`src/rtl/dmem_arbiter_if.sv`:
```
// Shared data-memory port bundle: CPU requester, debug requester and memory command/return.
interface dmem_arbiter_if;
  logic        c_req;
  logic        c_we;
  logic [31:0] c_addr;
  logic [31:0] c_wdata;
  logic [3:0]  c_mask;
  logic        c_gnt;
  logic        c_stall;
  logic        c_rvalid;
  logic [31:0] c_rdata;

  logic        d_req;
  logic        d_we;
  logic [31:0] d_addr;
  logic [31:0] d_wdata;
  logic [3:0]  d_mask;
  logic        d_lock;
  logic        d_gnt;
  logic        d_rvalid;
  logic [31:0] d_rdata;

  logic        memCe;
  logic        memWr;
  logic        memRr;
  logic [31:0] memAddr;
  logic [31:0] wtData;
  logic [3:0]  w_mask;
  logic [3:0]  r_mask;
  logic [31:0] rdData_i;

  // Arbiter side
  modport slave (
    input  c_req, c_we, c_addr, c_wdata, c_mask,
    input  d_req, d_we, d_addr, d_wdata, d_mask, d_lock,
    input  rdData_i,
    output c_gnt, c_stall, c_rvalid, c_rdata,
    output d_gnt, d_rvalid, d_rdata,
    output memCe, memWr, memRr, memAddr, wtData, w_mask, r_mask
  );

  // Requesters and memory side
  modport master (
    output c_req, c_we, c_addr, c_wdata, c_mask,
    output d_req, d_we, d_addr, d_wdata, d_mask, d_lock,
    output rdData_i,
    input  c_gnt, c_stall, c_rvalid, c_rdata,
    input  d_gnt, d_rvalid, d_rdata,
    input  memCe, memWr, memRr, memAddr, wtData, w_mask, r_mask
  );
endinterface

```
`src/rtl/dmem_arbiter.sv`:
```
// Arbitrates the single data-memory port between the CPU MEM stage and a debug/loader port,
// with starvation relief for debug, locked debug bursts and per-owner read-data return.
module dmem_arbiter #(
  parameter int unsigned STARVE_LIMIT = 4
) (
  input logic            clk,
  input logic            rst,
  dmem_arbiter_if.slave  bus
);

  typedef enum logic [1:0] {StIdle, StCpuPri, StDbgLock} state_e;

  localparam logic [3:0] StarveMax = 4'(STARVE_LIMIT);
  localparam logic [1:0] OwnNone   = 2'd0;
  localparam logic [1:0] OwnC      = 2'd1;
  localparam logic [1:0] OwnD      = 2'd2;

  state_e      r_state, w_state_next;
  logic [3:0]  r_starve, w_starve_next;
  logic [1:0]  r_rd_owner, w_rd_owner_next;
  logic [31:0] r_c_rdata, r_d_rdata;
  logic        w_c_gnt, w_d_gnt;
  logic        w_c_rvalid, w_d_rvalid;

  // Grants are combinational; reset gates them so every output reads 0 while rst is high.
  always_comb begin
    w_c_gnt      = 1'b0;
    w_d_gnt      = 1'b0;
    w_state_next = r_state;
    if (!rst) begin
      if (r_state == StDbgLock && bus.d_lock) begin
        w_d_gnt = bus.d_req;
      end else if (bus.c_req && bus.d_req) begin
        if (r_starve == StarveMax) w_d_gnt = 1'b1;
        else                       w_c_gnt = 1'b1;
      end else if (bus.c_req) begin
        w_c_gnt = 1'b1;
      end else if (bus.d_req) begin
        w_d_gnt = 1'b1;
      end

      if ((w_d_gnt && bus.d_lock) || (r_state == StDbgLock && bus.d_lock)) begin
        w_state_next = StDbgLock;
      end else if (w_c_gnt) begin
        w_state_next = StCpuPri;
      end else begin
        w_state_next = StIdle;
      end
    end
  end

  always_comb begin
    w_starve_next = r_starve;
    if (w_d_gnt || !bus.d_req) begin
      w_starve_next = 4'd0;
    end else if (w_c_gnt && r_starve < StarveMax) begin
      w_starve_next = r_starve + 4'd1;
    end
  end

  always_comb begin
    w_rd_owner_next = OwnNone;
    if (w_c_gnt && !bus.c_we)      w_rd_owner_next = OwnC;
    else if (w_d_gnt && !bus.d_we) w_rd_owner_next = OwnD;
  end

  always_comb begin
    bus.memCe   = w_c_gnt | w_d_gnt;
    bus.memWr   = 1'b0;
    bus.memRr   = 1'b0;
    bus.memAddr = '0;
    bus.wtData  = '0;
    bus.w_mask  = '0;
    bus.r_mask  = '0;
    if (w_c_gnt) begin
      bus.memWr   = bus.c_we;
      bus.memRr   = ~bus.c_we;
      bus.memAddr = bus.c_addr;
      bus.wtData  = bus.c_wdata;
      bus.w_mask  = bus.c_we ? bus.c_mask : 4'b0000;
      bus.r_mask  = bus.c_we ? 4'b0000 : bus.c_mask;
    end else if (w_d_gnt) begin
      bus.memWr   = bus.d_we;
      bus.memRr   = ~bus.d_we;
      bus.memAddr = bus.d_addr;
      bus.wtData  = bus.d_wdata;
      bus.w_mask  = bus.d_we ? bus.d_mask : 4'b0000;
      bus.r_mask  = bus.d_we ? 4'b0000 : bus.d_mask;
    end
  end

  // The non-owning side keeps presenting the last data it received.
  assign w_c_rvalid   = (r_rd_owner == OwnC);
  assign w_d_rvalid   = (r_rd_owner == OwnD);
  assign bus.c_gnt    = w_c_gnt;
  assign bus.d_gnt    = w_d_gnt;
  assign bus.c_stall  = bus.c_req & ~w_c_gnt & ~rst;
  assign bus.c_rvalid = w_c_rvalid;
  assign bus.d_rvalid = w_d_rvalid;
  assign bus.c_rdata  = w_c_rvalid ? bus.rdData_i : r_c_rdata;
  assign bus.d_rdata  = w_d_rvalid ? bus.rdData_i : r_d_rdata;

  always_ff @(posedge clk or posedge rst) begin
    if (rst) begin
      r_state    <= StIdle;
      r_starve   <= 4'd0;
      r_rd_owner <= OwnNone;
      r_c_rdata  <= '0;
      r_d_rdata  <= '0;
    end else begin
      r_state    <= w_state_next;
      r_starve   <= w_starve_next;
      r_rd_owner <= w_rd_owner_next;
      if (w_c_rvalid) r_c_rdata <= bus.rdData_i;
      if (w_d_rvalid) r_d_rdata <= bus.rdData_i;
    end
  end

endmodule

```
`src/flat_wrapper.sv`:
```
// flat-port wrapper written by rule: the top's interface ports become plain ports
module dmem_arbiter_flat 
#(
  parameter int unsigned STARVE_LIMIT = 4
)
  (clk, rst, bus_c_req, bus_c_we, bus_c_addr, bus_c_wdata, bus_c_mask, bus_d_req, bus_d_we, bus_d_addr, bus_d_wdata, bus_d_mask, bus_d_lock, bus_rdData_i, bus_c_gnt, bus_c_stall, bus_c_rvalid, bus_c_rdata, bus_d_gnt, bus_d_rvalid, bus_d_rdata, bus_memCe, bus_memWr, bus_memRr, bus_memAddr, bus_wtData, bus_w_mask, bus_r_mask);
  dmem_arbiter_if bus_i ();
  input logic clk;
  input logic rst;
  input wire logic [$bits(bus_i.c_req)-1:0] bus_c_req;
  input wire logic [$bits(bus_i.c_we)-1:0] bus_c_we;
  input wire logic [$bits(bus_i.c_addr)-1:0] bus_c_addr;
  input wire logic [$bits(bus_i.c_wdata)-1:0] bus_c_wdata;
  input wire logic [$bits(bus_i.c_mask)-1:0] bus_c_mask;
  input wire logic [$bits(bus_i.d_req)-1:0] bus_d_req;
  input wire logic [$bits(bus_i.d_we)-1:0] bus_d_we;
  input wire logic [$bits(bus_i.d_addr)-1:0] bus_d_addr;
  input wire logic [$bits(bus_i.d_wdata)-1:0] bus_d_wdata;
  input wire logic [$bits(bus_i.d_mask)-1:0] bus_d_mask;
  input wire logic [$bits(bus_i.d_lock)-1:0] bus_d_lock;
  input wire logic [$bits(bus_i.rdData_i)-1:0] bus_rdData_i;
  output wire logic [$bits(bus_i.c_gnt)-1:0] bus_c_gnt;
  output wire logic [$bits(bus_i.c_stall)-1:0] bus_c_stall;
  output wire logic [$bits(bus_i.c_rvalid)-1:0] bus_c_rvalid;
  output wire logic [$bits(bus_i.c_rdata)-1:0] bus_c_rdata;
  output wire logic [$bits(bus_i.d_gnt)-1:0] bus_d_gnt;
  output wire logic [$bits(bus_i.d_rvalid)-1:0] bus_d_rvalid;
  output wire logic [$bits(bus_i.d_rdata)-1:0] bus_d_rdata;
  output wire logic [$bits(bus_i.memCe)-1:0] bus_memCe;
  output wire logic [$bits(bus_i.memWr)-1:0] bus_memWr;
  output wire logic [$bits(bus_i.memRr)-1:0] bus_memRr;
  output wire logic [$bits(bus_i.memAddr)-1:0] bus_memAddr;
  output wire logic [$bits(bus_i.wtData)-1:0] bus_wtData;
  output wire logic [$bits(bus_i.w_mask)-1:0] bus_w_mask;
  output wire logic [$bits(bus_i.r_mask)-1:0] bus_r_mask;
  assign bus_i.c_req = bus_c_req;
  assign bus_i.c_we = bus_c_we;
  assign bus_i.c_addr = bus_c_addr;
  assign bus_i.c_wdata = bus_c_wdata;
  assign bus_i.c_mask = bus_c_mask;
  assign bus_i.d_req = bus_d_req;
  assign bus_i.d_we = bus_d_we;
  assign bus_i.d_addr = bus_d_addr;
  assign bus_i.d_wdata = bus_d_wdata;
  assign bus_i.d_mask = bus_d_mask;
  assign bus_i.d_lock = bus_d_lock;
  assign bus_i.rdData_i = bus_rdData_i;
  assign bus_c_gnt = bus_i.c_gnt;
  assign bus_c_stall = bus_i.c_stall;
  assign bus_c_rvalid = bus_i.c_rvalid;
  assign bus_c_rdata = bus_i.c_rdata;
  assign bus_d_gnt = bus_i.d_gnt;
  assign bus_d_rvalid = bus_i.d_rvalid;
  assign bus_d_rdata = bus_i.d_rdata;
  assign bus_memCe = bus_i.memCe;
  assign bus_memWr = bus_i.memWr;
  assign bus_memRr = bus_i.memRr;
  assign bus_memAddr = bus_i.memAddr;
  assign bus_wtData = bus_i.wtData;
  assign bus_w_mask = bus_i.w_mask;
  assign bus_r_mask = bus_i.r_mask;
  dmem_arbiter #(.STARVE_LIMIT(STARVE_LIMIT)) u_core (.clk(clk), .rst(rst), .bus(bus_i));
endmodule
```
`config.mk`:
```
export PLATFORM = ihp-sg13g2
export DESIGN_NAME = dmem_arbiter_flat
export DESIGN_NICKNAME = d
export VERILOG_FILES = /design/src/rtl/dmem_arbiter_if.sv /design/src/rtl/dmem_arbiter.sv /design/src/flat_wrapper.sv
export SDC_FILE = /design/constraint.sdc
export NUM_CORES = 1
export LEC_CHECK = 0
export BUFFER_PORTS_ARGS = -buffer_cell sg13g2_buf_2
export CAP_MARGIN = 5
export CORE_UTILIZATION = 47
export DETAILED_ROUTE_END_ITERATION = 10
export GPL_ROUTABILITY_DRIVEN = 0
export GPL_TIMING_DRIVEN = 0
export PLACE_DENSITY_LB_ADDON = 0.2
export SKIP_LAST_GASP = 1
export SYNTH_ARGS = -nofsm -noshare
export SYNTH_HDL_FRONTEND = slang
export SYNTH_SLANG_ARGS = --single-unit
export TNS_END_PERCENT = 20
```
`constraint.sdc`:
```
create_clock -name clk -period 7.77 [get_ports clk]
set_input_delay 1.554 -clock clk [delete_from_list [all_inputs] [get_ports clk]]
set_output_delay 1.554 -clock clk [all_outputs]
set_load 0.05 [all_outputs]
```
`ihp-sg13g2_excerpts/config.mk`:
```
# Excerpt of ihp-sg13g2/config.mk
# The design's config.mk overrides what is set with ?=.
export DONT_USE_CELLS += \
sg13g2_lgcp_1 \
sg13g2_sighold \
sg13g2_slgcp_1 \
sg13g2_dfrbp_2
export IO_PLACER_V ?= Metal2
export IO_PLACER_H ?= Metal3
export CORE_MARGIN ?= 17.5
export PLACE_DENSITY ?= 0.65
export MIN_ROUTING_LAYER    ?= Metal2
export MAX_ROUTING_LAYER    ?= Metal5
```
`ihp-sg13g2_excerpts/tech.lef`:
```
# Excerpt of ihp-sg13g2/lef/sg13g2_tech.lef
LAYER Metal1
  TYPE ROUTING ;
  DIRECTION HORIZONTAL ;
  PITCH 0.42 ;
  WIDTH 0.16 ;
END Metal1
LAYER Metal2
  TYPE ROUTING ;
  DIRECTION VERTICAL ;
  PITCH 0.48 ;
  WIDTH 0.20 ;
END Metal2
LAYER Metal3
  TYPE ROUTING ;
  DIRECTION HORIZONTAL ;
  PITCH 0.42 ;
  WIDTH 0.20 ;
END Metal3
LAYER Metal4
  TYPE ROUTING ;
  DIRECTION VERTICAL ;
  PITCH 0.48 ;
  WIDTH 0.20 ;
END Metal4
LAYER Metal5
  TYPE ROUTING ;
  DIRECTION HORIZONTAL ;
  PITCH 0.42 ;
  WIDTH 0.20 ;
END Metal5
# Excerpt of ihp-sg13g2/lef/sg13g2_stdcell.lef
SITE CoreSite
  CLASS CORE ;
  SIZE 0.48 BY 3.78 ;
END CoreSite
```
`ihp-sg13g2_excerpts/setRC.tcl`:
```
# Excerpt of ihp-sg13g2/setRC.tcl
# kohm/um and pF/um, for estimates until the routed wires are extracted.
set_layer_rc -layer Metal2 -resistance 2.53519E-03 -capacitance 1.69121E-04
set_layer_rc -layer Metal3 -resistance 1.54329E-03 -capacitance 1.82832E-04
set_layer_rc -layer Metal4 -resistance 6.31424E-04 -capacitance 1.66454E-04
set_layer_rc -layer Metal5 -resistance 6.84051E-04 -capacitance 8.57431E-05
set_wire_rc -signal -resistance 2.07259E-03 -capacitance 1.73072E-04
set_wire_rc -clock -resistance 2.48603E-03 -capacitance 1.44812E-04
```
`ihp-sg13g2_excerpts/cells.lib`:
```
/* Parts of the Liberty data used for synthesis and timing (excerpt, values as in the source).
   Cells: for some kinds of gate, the type with the most instances after synthesis of the first run.
   Some cells of the worst setup path after layout of the first run are included. Delay tables are
   given for some arcs of that path. Other cells, attributes and tables are omitted. */
/* ihp-sg13g2/lib/sg13g2_stdcell_typ_1p20V_25C.lib */
library (sg13g2_stdcell_typ_1p20V_25C) {
  delay_model : table_lookup;
  capacitive_load_unit (1,pf);
  leakage_power_unit : "1pW";
  time_unit : "1ns";
  voltage_unit : "1V";
  nom_temperature : 25;
  nom_voltage : 1.2;
  operating_conditions (sg13g2_stdcell_typ_1p20V_25C) {
    process : 1;
    temperature : 25;
    voltage : 1.2;
  }
  lu_table_template (TIMING_DELAY_7x7ds1) {
    variable_1 : input_net_transition;
    variable_2 : total_output_net_capacitance;
  }
  cell (sg13g2_buf_2) {
    area : 9.072;
    pin (X) {
      direction : "output";
      function : "A";
      max_capacitance : 0.6;
      timing () {
        related_pin : "A";
        timing_sense : positive_unate;
        timing_type : combinational;
        cell_fall (TIMING_DELAY_7x7ds1) {
          index_1 ("0.0186, 0.0966, 0.174, 0.3294, 0.6408, 1.263, 2.5074");
          index_2 ("0.001, 0.0468, 0.078, 0.1296, 0.216, 0.36, 0.6");
          values ( \
            "0.0610477, 0.122568, 0.157706, 0.215185, 0.311077, 0.470558, 0.736255", \
            "0.0973287, 0.160149, 0.195372, 0.252816, 0.348678, 0.508213, 0.773823", \
            "0.121182, 0.185907, 0.221283, 0.278717, 0.374545, 0.533945, 0.799671", \
            "0.154834, 0.224317, 0.259635, 0.317004, 0.4127, 0.572011, 0.837483", \
            "0.200369, 0.278554, 0.314848, 0.371552, 0.466412, 0.625818, 0.890958", \
            "0.25536, 0.348347, 0.386094, 0.442896, 0.537948, 0.696205, 0.961124", \
            "0.323575, 0.436744, 0.478766, 0.539276, 0.635419, 0.794093, 1.05872" \
          );
        }
      }
    }
    pin (A) {
      direction : "input";
      capacitance : 0.00261926;
    }
  }
  cell (sg13g2_dfrbpq_1) {
    area : 48.9888;
    cell_leakage_power : 510.516;
    pin (Q) {
      direction : "output";
      function : "IQ";
      max_capacitance : 0.3;
    }
    pin (CLK) {
      direction : "input";
      capacitance : 0.00276968;
    }
    pin (D) {
      direction : "input";
      capacitance : 0.00141962;
    }
    pin (RESET_B) {
      direction : "input";
      capacitance : 0.00508666;
    }
    ff (IQ,IQN) {
      clear : "RESET_B'";
      clocked_on : "CLK";
      next_state : "D";
    }
  }
  cell (sg13g2_inv_1) {
    area : 5.4432;
    cell_leakage_power : 63.0032;
    pin (Y) {
      direction : "output";
      function : "!(A)";
      max_capacitance : 0.3;
      timing () {
        related_pin : "A";
        timing_sense : negative_unate;
        timing_type : combinational;
        cell_rise (TIMING_DELAY_7x7ds1) {
          index_1 ("0.0186, 0.0966, 0.174, 0.3294, 0.6408, 1.263, 2.5074");
          index_2 ("0.001, 0.0234, 0.039, 0.0648, 0.108, 0.18, 0.3");
          values ( \
            "0.0205647, 0.0848969, 0.128137, 0.199515, 0.318905, 0.518173, 0.849492", \
            "0.0398334, 0.127379, 0.172342, 0.243951, 0.363448, 0.563548, 0.894211", \
            "0.0494593, 0.16103, 0.211237, 0.285953, 0.405855, 0.604919, 0.93662", \
            "0.06145, 0.213087, 0.276414, 0.363301, 0.491278, 0.693125, 1.02497", \
            "0.0755205, 0.288689, 0.374069, 0.487653, 0.64212, 0.86334, 1.20383", \
            "0.0904964, 0.386189, 0.508826, 0.663145, 0.869187, 1.1435, 1.52963", \
            "0.103076, 0.507299, 0.680755, 0.904929, 1.19043, 1.56201, 2.05537" \
          );
        }
      }
    }
    pin (A) {
      direction : "input";
      capacitance : 0.00286745;
    }
  }
  cell (sg13g2_nand4_1) {
    area : 10.8864;
    cell_leakage_power : 91.5718;
    pin (Y) {
      direction : "output";
      function : "!(A*B*C*D)";
      max_capacitance : 0.3;
    }
    pin (A) {
      direction : "input";
      capacitance : 0.00287103;
    }
    pin (B) {
      direction : "input";
      capacitance : 0.00301034;
    }
    pin (C) {
      direction : "input";
      capacitance : 0.00302907;
    }
    pin (D) {
      direction : "input";
      capacitance : 0.00299934;
    }
  }
}
```
==> Yosys cells after proc, flatten, opt, wreduce, memory -nomap -nowiden <==
Index checks and enable logic that the tools add are counted.
W data, S select, Z words.
{ "totals": {"reg_bits": 72, "out_inout_bits": 144} }
{ "op_classes": {"add_sub_neg": 1, "n_eq_ne": 4, "muxes": 37, "magnitude_cmp": 1, "n_bitwise": 7, "reduce_logical": 12} }
{ "op_table": {"columns": ["cell", "count"], "rows": [
  ["$mux W32", 6],
  ["$mux W4", 10],
  ["$mux W1", 18],
  ["$logic_and A1 B1 Y1", 6],
  ["$mux W2", 3],
  ["$add A4 B1 Y4 const B", 1],
  ["$eq A2 B2 Y1 const B", 2],
  ["$eq A4 B3 Y1 const B", 1],
  ["$lt A4 B3 Y1 const B", 1],
  ["$not A1 Y1", 4],
  ["$logic_not A1 Y1", 3],
  ["$and A1 B1 Y1", 2],
  ["$eq A2 B1 Y1 const B", 1],
  ["$logic_or A1 B1 Y1", 2],
  ["$reduce_bool A2 Y1", 1],
  ["$or A1 B1 Y1", 1]
]} }

==> Logic depth before layout (Yosys ltp) <==
Gate-level depths: netlist of the first run.
{ "logic_depth": {"word_depth": 9, "depth_mapped": 9, "depth_no_buf": 5} }

==> Least setup slack after synthesis of the first run <==
OpenSTA, ideal clock, no wires.
{ "synth_path": {"kind": "input -> output", "from": "in rst", "to": "out bus_wtData[13]", "required_ps": 6216, "stages": 7, "t_arrival_ps": 3578, "path_slack_ps": 2638, "path_buffers": 3, "path_cell_list": "inv_1 nand2_1 a21o_1 buf_4 buf_8 buf_8 o21ai_1"} }
{ "synth_between": {"elab_chain_cells": 3} }
{ "synth_rtl": {"columns": ["item", "line_no", "text"], "rows": [
  ["start: declaration", "flat_wrapper.sv:9", "input logic rst;"],
  ["$mux W1", "dmem_arbiter.sv:30", "if (!rst) begin"],
  ["$mux W32", "dmem_arbiter.sv:82", "end else if (w_d_gnt) begin"],
  ["$mux W32 *", "dmem_arbiter.sv:75", "if (w_c_gnt) begin"],
  ["end: declaration", "flat_wrapper.sv:33", "output wire logic [$bits(bus_i.wtData)-1:0] bus_wtData;"]
]} }
Mark *: on every way between the ends. The rest lies on a longest branch, timed or not.

==> Worst setup path in the final report of the first run <==
{ "layout_path": {"from": "in rst", "to": "out bus_wtData[28]"} }
The elaborated chain is that of the path after synthesis.

==> The excerpt's cells in the synthesized netlist of the first run <==
{ "synth_cells_by_type": {"columns": ["cell_type", "count", "area_um2"], "rows": [
  ["inv_1", 73, 397.4],
  ["dfrbpq_1", 72, 3527.2],
  ["nand4_1", 71, 772.9],
  ["buf_2", 8, 72.6],
  ["other types (20)", 225, 2721.6],
  ["all cells", 449, 7491.7]
]} }

==> Cell delays on the worst setup path of the routed design of the first run <==
Extracted parasitics: loads include the wires, and delays are computed at the effective capacitance, not at the whole load.
{ "layout_path_start": {"kind": "input -> output", "port_arrival_ns": 1.5540} }
{ "layout_arcs": {"columns": ["cell_type", "arc", "edges", "input_wire_delay_ns", "in_slew_ns", "fanout", "output_load_pF", "cell_delay_ns"], "rows": [
  ["buf_2", "A to X", "fall to fall", 0.0001, 0.0002, 6, 0.0246, 0.0838],
  ["inv_1", "A to Y", "fall to rise", 0.0003, 0.0490, 1, 0.0030, 0.0347],
  ["buf_1", "A to X", "rise to rise", 0.0000, 0.0263, 4, 0.0212, 0.1119],
  ["buf_1", "A to X", "rise to rise", 0.0002, 0.0934, 8, 0.0513, 0.2254],
  ["nand2_1", "B to Y", "rise to fall", 0.0004, 0.2132, 1, 0.0033, 0.0920],
  ["a21o_1", "B1 to X", "fall to fall", 0.0000, 0.0537, 1, 0.0042, 0.1138],
  ["buf_4", "A to X", "fall to fall", 0.0000, 0.0305, 5, 0.0350, 0.0914],
  ["buf_8", "A to X", "fall to fall", 0.0008, 0.0404, 3, 0.0186, 0.0796],
  ["buf_1", "A to X", "fall to fall", 0.0000, 0.0230, 8, 0.0494, 0.1671],
  ["buf_8", "A to X", "fall to fall", 0.0003, 0.1574, 3, 0.0158, 0.1250],
  ["buf_1", "A to X", "fall to fall", 0.0000, 0.0270, 8, 0.0433, 0.1555],
  ["o21ai_1", "A2 to Y", "fall to rise", 0.0005, 0.1388, 1, 0.0120, 0.1835],
  ["buf_2", "A to X", "rise to rise", 0.0003, 0.1597, 1, 0.0546, 0.1961]
]} }
{ "layout_capture": {"t_arrival_ns": 3.2176, "required_ns": 6.2160, "path_slack_ns": 2.9984} }

==> results.cfg, run 1 <==
[outcome]
status = complete, but fails checks
failed_checks = fanout limit

[critical_path]
crit_path_start_kind = input port
crit-reg2reg-capture = u_core.r_state[1]$_DFFE_PP0N_
critPathLaunch = rst
worstSetupPathType = in -> out
cp_data_required_time_ns = 6.22
crit_end = bus_wtData[28]
cp_max_fo = 8
worst-r2r-cell-count = 9
rr_startpoint = u_core.r_state[0]$_DFFE_PP0N_
worstSetupEndpointType = output port
regToRegSetupSlack_ns = 6.49
arrival_ns = 3.22

[pwr]
seq_power_share_pct = 48.5
p_int_uw = 881.2
switching_power_uw = 372.7
power.share.clock_pct = 20.5
p_leak_uw = 0.3723
pwr_density_cell_nw_per_um2 = 112.2
ir_drop_mv = 4.134
power_frac_comb_pct = 31.1
switching_share_pct = 29.71

[clock_tree]
cts_buffer_depth = 2
htreeDepth = 4
clk_latency_ns = 0.33
clkSlewWorstSetupHoldPaths_ns = 0.03
root_buffer = buf_4
cts_made_buffers = 17
tritoncts = built
postCtsSetupBuffers = 0
cts_sinks = 72
hold_buffers = 0
cts-resized-gates = 0

[routing]
ant_nets = 0
routedWlPerCell_um = 29.10
wl_um = 24530
first_pass_iters = 4
initialDrtViolationCount = 331
num_vias = 4796
remaining_drc_errors = 0
vias_per_cell = 5.689

[timing]
hold_viol_final = 0
period_needed_ns = 4.772
finClkSkew_ns = 0.003173
worstMarginPinSlew_ns = 0.2430
rsz0062_at_grt = no
finalSetupTns_ns = 0
fin_crit_sh_pct = 61.41
fmax_ghz = 0.2096
finalMaxSlewViolations = 0
drv_fanout = 1
relSlewSlack_pct = 90.31
setup_viol = 0

[floorplan]
core_sq_um = 15690
die_x_um = 161.3
dieArea_sq_um = 26000
nWellTaps = 0
start_util_pct = 47.76
rows = 33
dieHeight_um = 161.3
io-pin-count = 319

[logic_synthesis]
syn_area_sq_um = 7492
synth-compound-area-share_pct = 10.27
ys_ff_latch = 72
avgSynthCellArea_sq_um = 16.69
synth-xor-area-share_pct = 0.3875
synth_area_leaders = dfrbpq_1 47%, mux2_1 16%, nand4_1 10%
synthFlopType = dfrbpq_1
yosys.area.top_type = dfrbpq_1
synth_comb_area_leader = multiplexers
yosysMostFrequentCell = inv_1
synthTopCellsByCount = 73 x inv_1, 72 x dfrbpq_1, 71 x nand4_1, 71 x o21ai_1, 64 x mux2_1
syn_inst = 449
yosysSeqAreaShare_pct = 47.08
synth.area.mux_share_pct = 15.50
synth_top_area_share_pct = 47.08
ys_types = 24
synthSimpleGateAreaFrac_pct = 15.33
yosysWarnings = 1
synth_nets = 624

[final_layout]
fill_cells = 732
nNetsFinal = 1012
final_cells = 843
layout-drive-gt1-share_pct = 41.64
area_growth_syn_to_layout_pct = 49.24
multi_input_area_sq_um = 3108
num_antenna_cells = 0
regArea_sq_um = 3527

[grt]
grt_max_degree = 17
grt_pass1_wl_um = 36430
grt_pass1_vias = 4953
grt_overflow = 0
antenna_found_initial = 0
grt_use_total_pct = 12.42

[placed_design]
port-buffer-count = 317
post-dp-hpwl_um = 20870
placedCellCount = 818

[hold_path]
hold_path_class = reg -> reg
holdPathStages = 2

[flow_run]
maxCapViolations = 0
==> routing by layer <==
layer	vias to the layer above	part of all wire, %	track usage, %	routed length [um]
Metal5	-	0	0	0
Metal4	0	4.1	0.1923	1002
Metal3	174	46	20.31	11380
Metal2	2212	50	30.31	12150
Metal1	2410	-	-	-
==> layout make-up <==
| cell class | count | area share, % |
|---|---|---|
| multi-input cells | 257 | 27.80 |
| repair buffers | 369 | 29.10 |
| plain buffers | 47 | 4.106 |
| clock inverters | 8 | 0.3895 |
| clock buffers | 17 | 3.505 |
| inverters | 73 | 3.554 |
| flip-flops and latches | 72 | 31.55 |
==> sequential cells by signal, indices dropped and copies added, names as in the netlist <==
register           cells
u_core.r_d_rdata      32
u_core.r_rd_owner      2
u_core.r_c_rdata      32
u_core.r_state         2
u_core.r_starve        4
==> worst min path at each step <==
| stage | start | to |
|---|---|---|
| after floorplan | u_core.r_state[1]$_DFFE_PP0N_ | u_core.r_state[1]$_DFFE_PP0N_ |
| after global placement | u_core.r_state[1]$_DFFE_PP0N_ | u_core.r_state[1]$_DFFE_PP0N_ |
| after detailed placement | u_core.r_state[1]$_DFFE_PP0N_ | u_core.r_state[1]$_DFFE_PP0N_ |
| after CTS | u_core.r_state[1]$_DFFE_PP0N_ | u_core.r_state[1]$_DFFE_PP0N_ |
| after global routing | u_core.r_starve[3]$_DFFE_PP0P_ | u_core.r_starve[3]$_DFFE_PP0P_ |
| final | u_core.r_state[1]$_DFFE_PP0N_ | u_core.r_state[1]$_DFFE_PP0N_ |
==> power by group through the flow <==
stage	Combinational [uW]	Sequential, uW	Clock (uW)
6_report	389	608	257
5_1_grt	410	612	276
4_1_cts	391	608	262
3_5_place_dp	389	613	0
3_3_place_gp	379	612	0
2_1_floorplan	257	609	0
==> cells in the final DEF (no fill, tap or decap) <==
cell type,instances
inv_1,81
or4_1,1
xor2_1,2
a21oi_2,1
nand2b_1,2
buf_2,325
and4_1,4
nor3_1,3
dfrbpq_1,72
and3_1,1
nand2_1,4
nor2b_1,7
buf_1,83
buf_4,4
o21ai_1,71
nand3_1,7
mux2_1,64
a21oi_1,1
nand3b_1,1
nor2_1,3
and2_1,6
a21o_1,8
buf_8,21
nand4_1,71
==> logic make-up after synthesis <==
logic type,count (synthesis)
buffers and inverters,120
muxes,64
DFF,72
xor gates and xnor gates,2
and+or+nand+nor,110
AOI/OAI and AO/OA,81
==> worst max-delay path, stage by stage <==
cell and delay (ns):
buf_2 0.08, inv_1 0.03, buf_1 0.11, buf_1 0.23, nand2_1 0.09, a21o_1 0.11
buf_4 0.09, buf_8 0.08, buf_1 0.17, buf_8 0.13, buf_1 0.16, o21ai_1 0.18
buf_2 0.20
==> metrics by stage <==
| stage | instance area, sq um | power (uW) | hold WS (ns) | worst slack (ns) | utilization, % |
|---|---|---|---|---|---|
| floorplan | 7492 | 866.0 | 0.2700 | 2.638 | - |
| global placement | 10370 | 991.0 | 0.2802 | 2.260 | 66.09 |
| detailed placement | 10740 | 1002 | 0.2955 | 2.969 | 68.49 |
| CTS | 11180 | 1262 | 0.3046 | 2.969 | 71.27 |
| global route | 11180 | 1297 | 0.3265 | 2.828 | 71.27 |
| finish | 11180 | 1254 | 0.3032 | 2.998 | 71.27 |
Note: power is estimated with default switching activity, not from simulation.
==> run 2: changes to the inputs <==
--- a/config.mk
+++ b/config.mk
@@ -7,7 +7,7 @@
 export LEC_CHECK = 0
 export BUFFER_PORTS_ARGS = -buffer_cell sg13g2_buf_2
 export CAP_MARGIN = 5
-export CORE_UTILIZATION = 47
+export CORE_UTILIZATION = 40
 export DETAILED_ROUTE_END_ITERATION = 10
 export GPL_ROUTABILITY_DRIVEN = 0
 export GPL_TIMING_DRIVEN = 0
==> constraint.sdc (replaced) <==
create_clock -name clk -period 4.1 [get_ports clk]
set_input_delay 0.82 -clock clk [delete_from_list [all_inputs] [get_ports clk]]
set_output_delay 0.82 -clock clk [all_outputs]
set_load 0.05 [all_outputs]
==> results.cfg, run 2 (synthesized netlist as in run 1, its figures left out) <==
[hold_path]
hold_path_class = reg -> reg

[flow_run]
maxCapViolations = 0

[floorplan]
dieArea_sq_um = 29530
die_x_um = 171.9
nWellTaps = 0
start_util_pct = 41.54
rows = 35
core_sq_um = 18040
io-pin-count = 319
dieHeight_um = 171.9

[grt]
grt_overflow = 0
grt_use_total_pct = 11.04
grt_max_degree = 17
grt_pass1_wl_um = 36500
grt_pass1_vias = 4967
antenna_found_initial = 0

[timing]
relSlewSlack_pct = 89.71
rsz0062_at_grt = no
finClkSkew_ns = 0.006231
drv_fanout = 1
setup_viol = 0
worstMarginPinSlew_ns = 0.2579
finalMaxSlewViolations = 0
period_needed_ns = 3.250
fin_crit_sh_pct = 79.27
fmax_ghz = 0.3077
finalSetupTns_ns = 0
hold_viol_final = 0

[pwr]
p_leak_uw = 0.5100
power.share.clock_pct = 20.5
ir_drop_mv = 1.675
switching_power_uw = 708.9
seq_power_share_pct = 48.4
pwr_density_cell_nw_per_um2 = 212.8
switching_share_pct = 29.79
p_total_uw = 2379
power_frac_comb_pct = 31.1
p_int_uw = 1670

[critical_path]
slowest_delay_ns = 0.19
crit_slowest_cell = buf_1
crit_buf_inv = 9
cp_data_required_time_ns = 3.28
crit_path_start_kind = input port
worstSetupEndpointType = output port
critPathTopFamily = buffers and inverters
arrival_ns = 2.43
cp_max_fo = 8
worstPathCellList = buf_8, buf_1, nand2_1, or4_1, buf_4, a21o_1, buf_4, buf_8, buf_1, buf_8, buf_1, o21ai_1, buf_2
worstSetupPathType = in -> out

[final_layout]
fill_cells = 962
num_antenna_cells = 0
post-route-util_pct = 61.99
nNetsFinal = 1012
largestRegisters = u_core.r_c_rdata x32, u_core.r_d_rdata x32, u_core.r_starve x4
layout-drive-gt1-share_pct = 41.64
final_area_sq_um = 11180
area_growth_syn_to_layout_pct = 49.24
layout_commonest_cell = buf_2
layout_common_cells = 325 x buf_2, 83 x buf_1, 81 x inv_1

[clock_tree]
root_buffer = buf_4
htreeDepth = 4
tritoncts = built
cts_buffer_depth = 2
cts_sinks = 72
clk_latency_ns = 0.32
cts-resized-gates = 0
clkSlewWorstSetupHoldPaths_ns = 0.03
postCtsSetupBuffers = 0
hold_buffers = 0
cts_made_buffers = 17

[placed_design]
postPlaceCellArea_sq_um = 10740
port-buffer-count = 317
post-dp-hpwl_um = 21460

[routing]
vias_per_cell = 5.654
initialDrtViolationCount = 231
wl_um = 25060
ant_nets = 0
routedWlPerCell_um = 29.72
remaining_drc_errors = 0
num_vias = 4766
first_pass_iters = 4

[outcome]
failed_checks = fanout limit
status = complete, but fails checks
-- run 2: cell counts in the layout (fill, tap and decap cells not counted) --
Identical to the previous run, type by type.
-- run 2: worst min-delay path: cells and delay by family, from the launching register on --
family	cells	cell delay [ns]
DFF	1	0.18
AOI/OAI and AO/OA	2	0.10
-- run 2: routing by layer --
metal | global-route usage [%] | routed length [um] | vias up
Metal3 | 17.54 | 11330 | 134
Metal2 | 27.25 | 13020 | 2227
Metal5 | 0 | 0 | -
Metal1 | - | - | 2405
Metal4 | 0.4001 | 707 | 0
-- run 2: through the flow --
step / hold WS (ns) / worst slack (ns) / std cells
5_1_grt: 0.3251 / 0.7075 / 843
2_1_floorplan: 0.2700 / 0.4360 / 449
3_5_place_dp: 0.3046 / 0.8249 / 818
6_report: 0.3162 / 0.8498 / 843
4_1_cts: 0.3152 / 0.8206 / 843
3_3_place_gp: 0.2812 / 0.06008 / 766
-- run 2: power groups by stage --
stage	registers (uW)	logic [uW]	clock network (uW)
2_1_floorplan	1150	488	0
3_3_place_gp	1160	720	0
3_5_place_dp	1160	740	0
4_1_cts	1150	744	493
5_1_grt	1160	777	526
6_report	1150	740	487
-- run 2: final timing paths --
check / cells after the start / slack, ns / endpoint / start
min reg2reg: 2 / 0.32 / u_core.r_state[1]$_DFFE_PP0N_ / u_core.r_state[1]$_DFFE_PP0N_
max: 13 / 0.85 / bus_wtData[30] / bus_d_req
max in group asynchronous: 5 / 2.66 / u_core.r_c_rdata[7]$_DFF_PP0_ / rst
max reg2reg: 5 / 2.93 / u_core.r_c_rdata[23]$_DFF_PP0_ / u_core.r_rd_owner[1]$_DFF_PP0_
min: 2 / 0.32 / u_core.r_state[1]$_DFFE_PP0N_ / u_core.r_state[1]$_DFFE_PP0N_
min in group asynchronous: 3 / 0.94 / u_core.r_starve[3]$_DFFE_PP0P_ / rst
-- run 2: cell type report --
cell class              count  area, sq um  share of cell area, %
repair buffers            369         3253                  29.10
clock buffers              17        391.9                  3.505
clock inverters             8        43.55                 0.3895
flip-flops and latches     72         3527                  31.55
multi-input cells         257         3108                  27.80
plain buffers              47        459.0                  4.106
inverters                  73        397.4                  3.554
==> run 3: changes to the inputs <==
--- a/config.mk
+++ b/config.mk
@@ -7,7 +7,7 @@
 export LEC_CHECK = 0
 export BUFFER_PORTS_ARGS = -buffer_cell sg13g2_buf_2
 export CAP_MARGIN = 5
-export CORE_UTILIZATION = 40
+export CORE_UTILIZATION = 44
 export DETAILED_ROUTE_END_ITERATION = 10
 export GPL_ROUTABILITY_DRIVEN = 0
 export GPL_TIMING_DRIVEN = 0
==> constraint.sdc (replaced) <==
create_clock -name clk -period 3.1 [get_ports clk]
set_input_delay 0.62 -clock clk [delete_from_list [all_inputs] [get_ports clk]]
set_output_delay 0.62 -clock clk [all_outputs]
set_load 0.05 [all_outputs]
==> results.cfg, run 3 (synthesized netlist as in run 1, its figures left out) <==
[outcome]
status = complete, but fails checks
failed_checks = fanout limit

[critical_path]
arrival_ns = 2.07
cp_max_fo = 8
crit_slowest_cell = buf_2
worstSetupPathType = in -> out
slowest_delay_ns = 0.19
critPathTopFamily = buffers and inverters
critical-path-top-cell-by-count = buf_1
crit_path_start_kind = input port
cp_data_required_time_ns = 2.48
crit_buf_inv = 8
worstSetupEndpointType = output port
worstPathCellList = buf_8, buf_1, nand2_1, or4_1, buf_4, buf_8, buf_1, buf_1, buf_1, nand4_1, o21ai_1, buf_2

[timing]
setup_viol = 0
drv_fanout = 1
finalMaxSlewViolations = 0
finalSetupTns_ns = 0
finClkSkew_ns = 0.004782
fin_crit_sh_pct = 86.85
finalWorstSetupSlack_ns = 0.4076
worstMarginPinSlew_ns = 0.2573
fmax_ghz = 0.3714
rsz0062_at_grt = no
hold_viol_final = 0
relSlewSlack_pct = 89.74
period_needed_ns = 2.692

[grt]
grt_use_total_pct = 12.32
antenna_found_initial = 0
grt_pass1_vias = 4997
grt_max_degree = 17
grt_overflow = 0
grt_pass1_wl_um = 37040

[routing]
initialDrtViolationCount = 323
wl_um = 25320
metal3WireLength_um = 11830
ant_nets = 0
num_vias = 4838
wl_metal2_um = 12420
routedWlPerCell_um = 30.04
wl_metal4_um = 1069
vias_per_cell = 5.739
remaining_drc_errors = 0
first_pass_iters = 5

[placed_design]
post-dp-hpwl_um = 21660
post-place-ws_ns = 0.4240
postPlaceCellArea_sq_um = 10750
port-buffer-count = 317

[final_layout]
nNetsFinal = 1012
area_growth_syn_to_layout_pct = 49.26
layout_common_cells = 325 x buf_2, 83 x buf_1, 80 x inv_1
layout_commonest_cell = buf_2
layout-drive-gt1-share_pct = 41.76
largestRegisters = u_core.r_c_rdata x32, u_core.r_d_rdata x32, u_core.r_starve x4
final_area_sq_um = 11180
fill_cells = 842
num_antenna_cells = 0
post-route-util_pct = 66.89

[pwr]
p_leak_uw = 0.4301
pwr_density_cell_nw_per_um2 = 281.8
ir_drop_mv = 2.356

[clock_tree]
tritoncts = built
cts-resized-gates = 0
cts_made_buffers = 17
root_buffer = buf_4
clkSlewWorstSetupHoldPaths_ns = 0.03
clk_latency_ns = 0.33
cts_buffer_depth = 2
hold_buffers = 0
htreeDepth = 4
postCtsSetupBuffers = 0
cts_sinks = 72

[flow_run]
maxCapViolations = 0

[floorplan]
dieArea_sq_um = 27390
die_x_um = 165.5
start_util_pct = 44.81
dieHeight_um = 165.5
io-pin-count = 319
rows = 34
nWellTaps = 0
core_sq_um = 16720

[hold_path]
hold_path_class = reg -> reg
[run 3: changes by cell type in the layout (fill, tap and decap cells not counted)]
cell / change
inv_1: -1
inv_2: +1
[run 3: worst paths after layout]
path | startpoint | endpoint | slack (ns) | cells past startpoint
min | u_core.r_state[1]$_DFFE_PP0N_ | u_core.r_state[1]$_DFFE_PP0N_ | 0.30 | 2
max in group asynchronous | rst | u_core.r_d_rdata[12]$_DFF_PP0_ | 1.72 | 6
min reg2reg | u_core.r_state[1]$_DFFE_PP0N_ | u_core.r_state[1]$_DFFE_PP0N_ | 0.30 | 2
max | bus_d_req | bus_wtData[29] | 0.41 | 12
max reg2reg | u_core.r_state[0]$_DFFE_PP0N_ | u_core.r_state[1]$_DFFE_PP0N_ | 1.86 | 9
min in group asynchronous | rst | u_core.r_starve[3]$_DFFE_PP0P_ | 0.80 | 4
[run 3: worst min-delay path: stages, from the launching register on]
cell	delay, ns
dfrbpq_1	0.18
o21ai_1	0.05
o21ai_1	0.04
[run 3: final cells by class]
class	instances	area (sq um)	area share, %
Buffer	47	459.0	4.105
Clock inverter	8	43.55	0.3894
Timing Repair Buffer	369	3253	29.09
Sequential cell	72	3527	31.54
Inverter	73	399.2	3.570
Multi-Input combinational cell	257	3108	27.80
Clock buffer	17	391.9	3.505
[run 3: layer usage]
metal | GRT usage (%) | share of wire [%] | vias to the layer above
Metal1 | - | - | 2408
Metal2 | 29.70 | 49 | 2233
Metal3 | 20.08 | 47 | 195
Metal4 | 0.5563 | 4.2 | 2
Metal5 | 0 | 0.036 | -
[run 3: through the flow]
step           power [uW]  hold WS, ns  std cells
4_1_cts              3167       0.3057        843
5_1_grt              3267       0.3222        843
2_1_floorplan        2168       0.2700        449
3_5_place_dp         2514       0.2964        818
6_report             3151       0.2986        843
3_3_place_gp         2483       0.2794        766
[run 3: report_power, final]
group	switching [uW]	internal [uW]	total [uW]
Combinational	659	324	983
Clock	250	396	646
Sequential	33.2	1490	1520
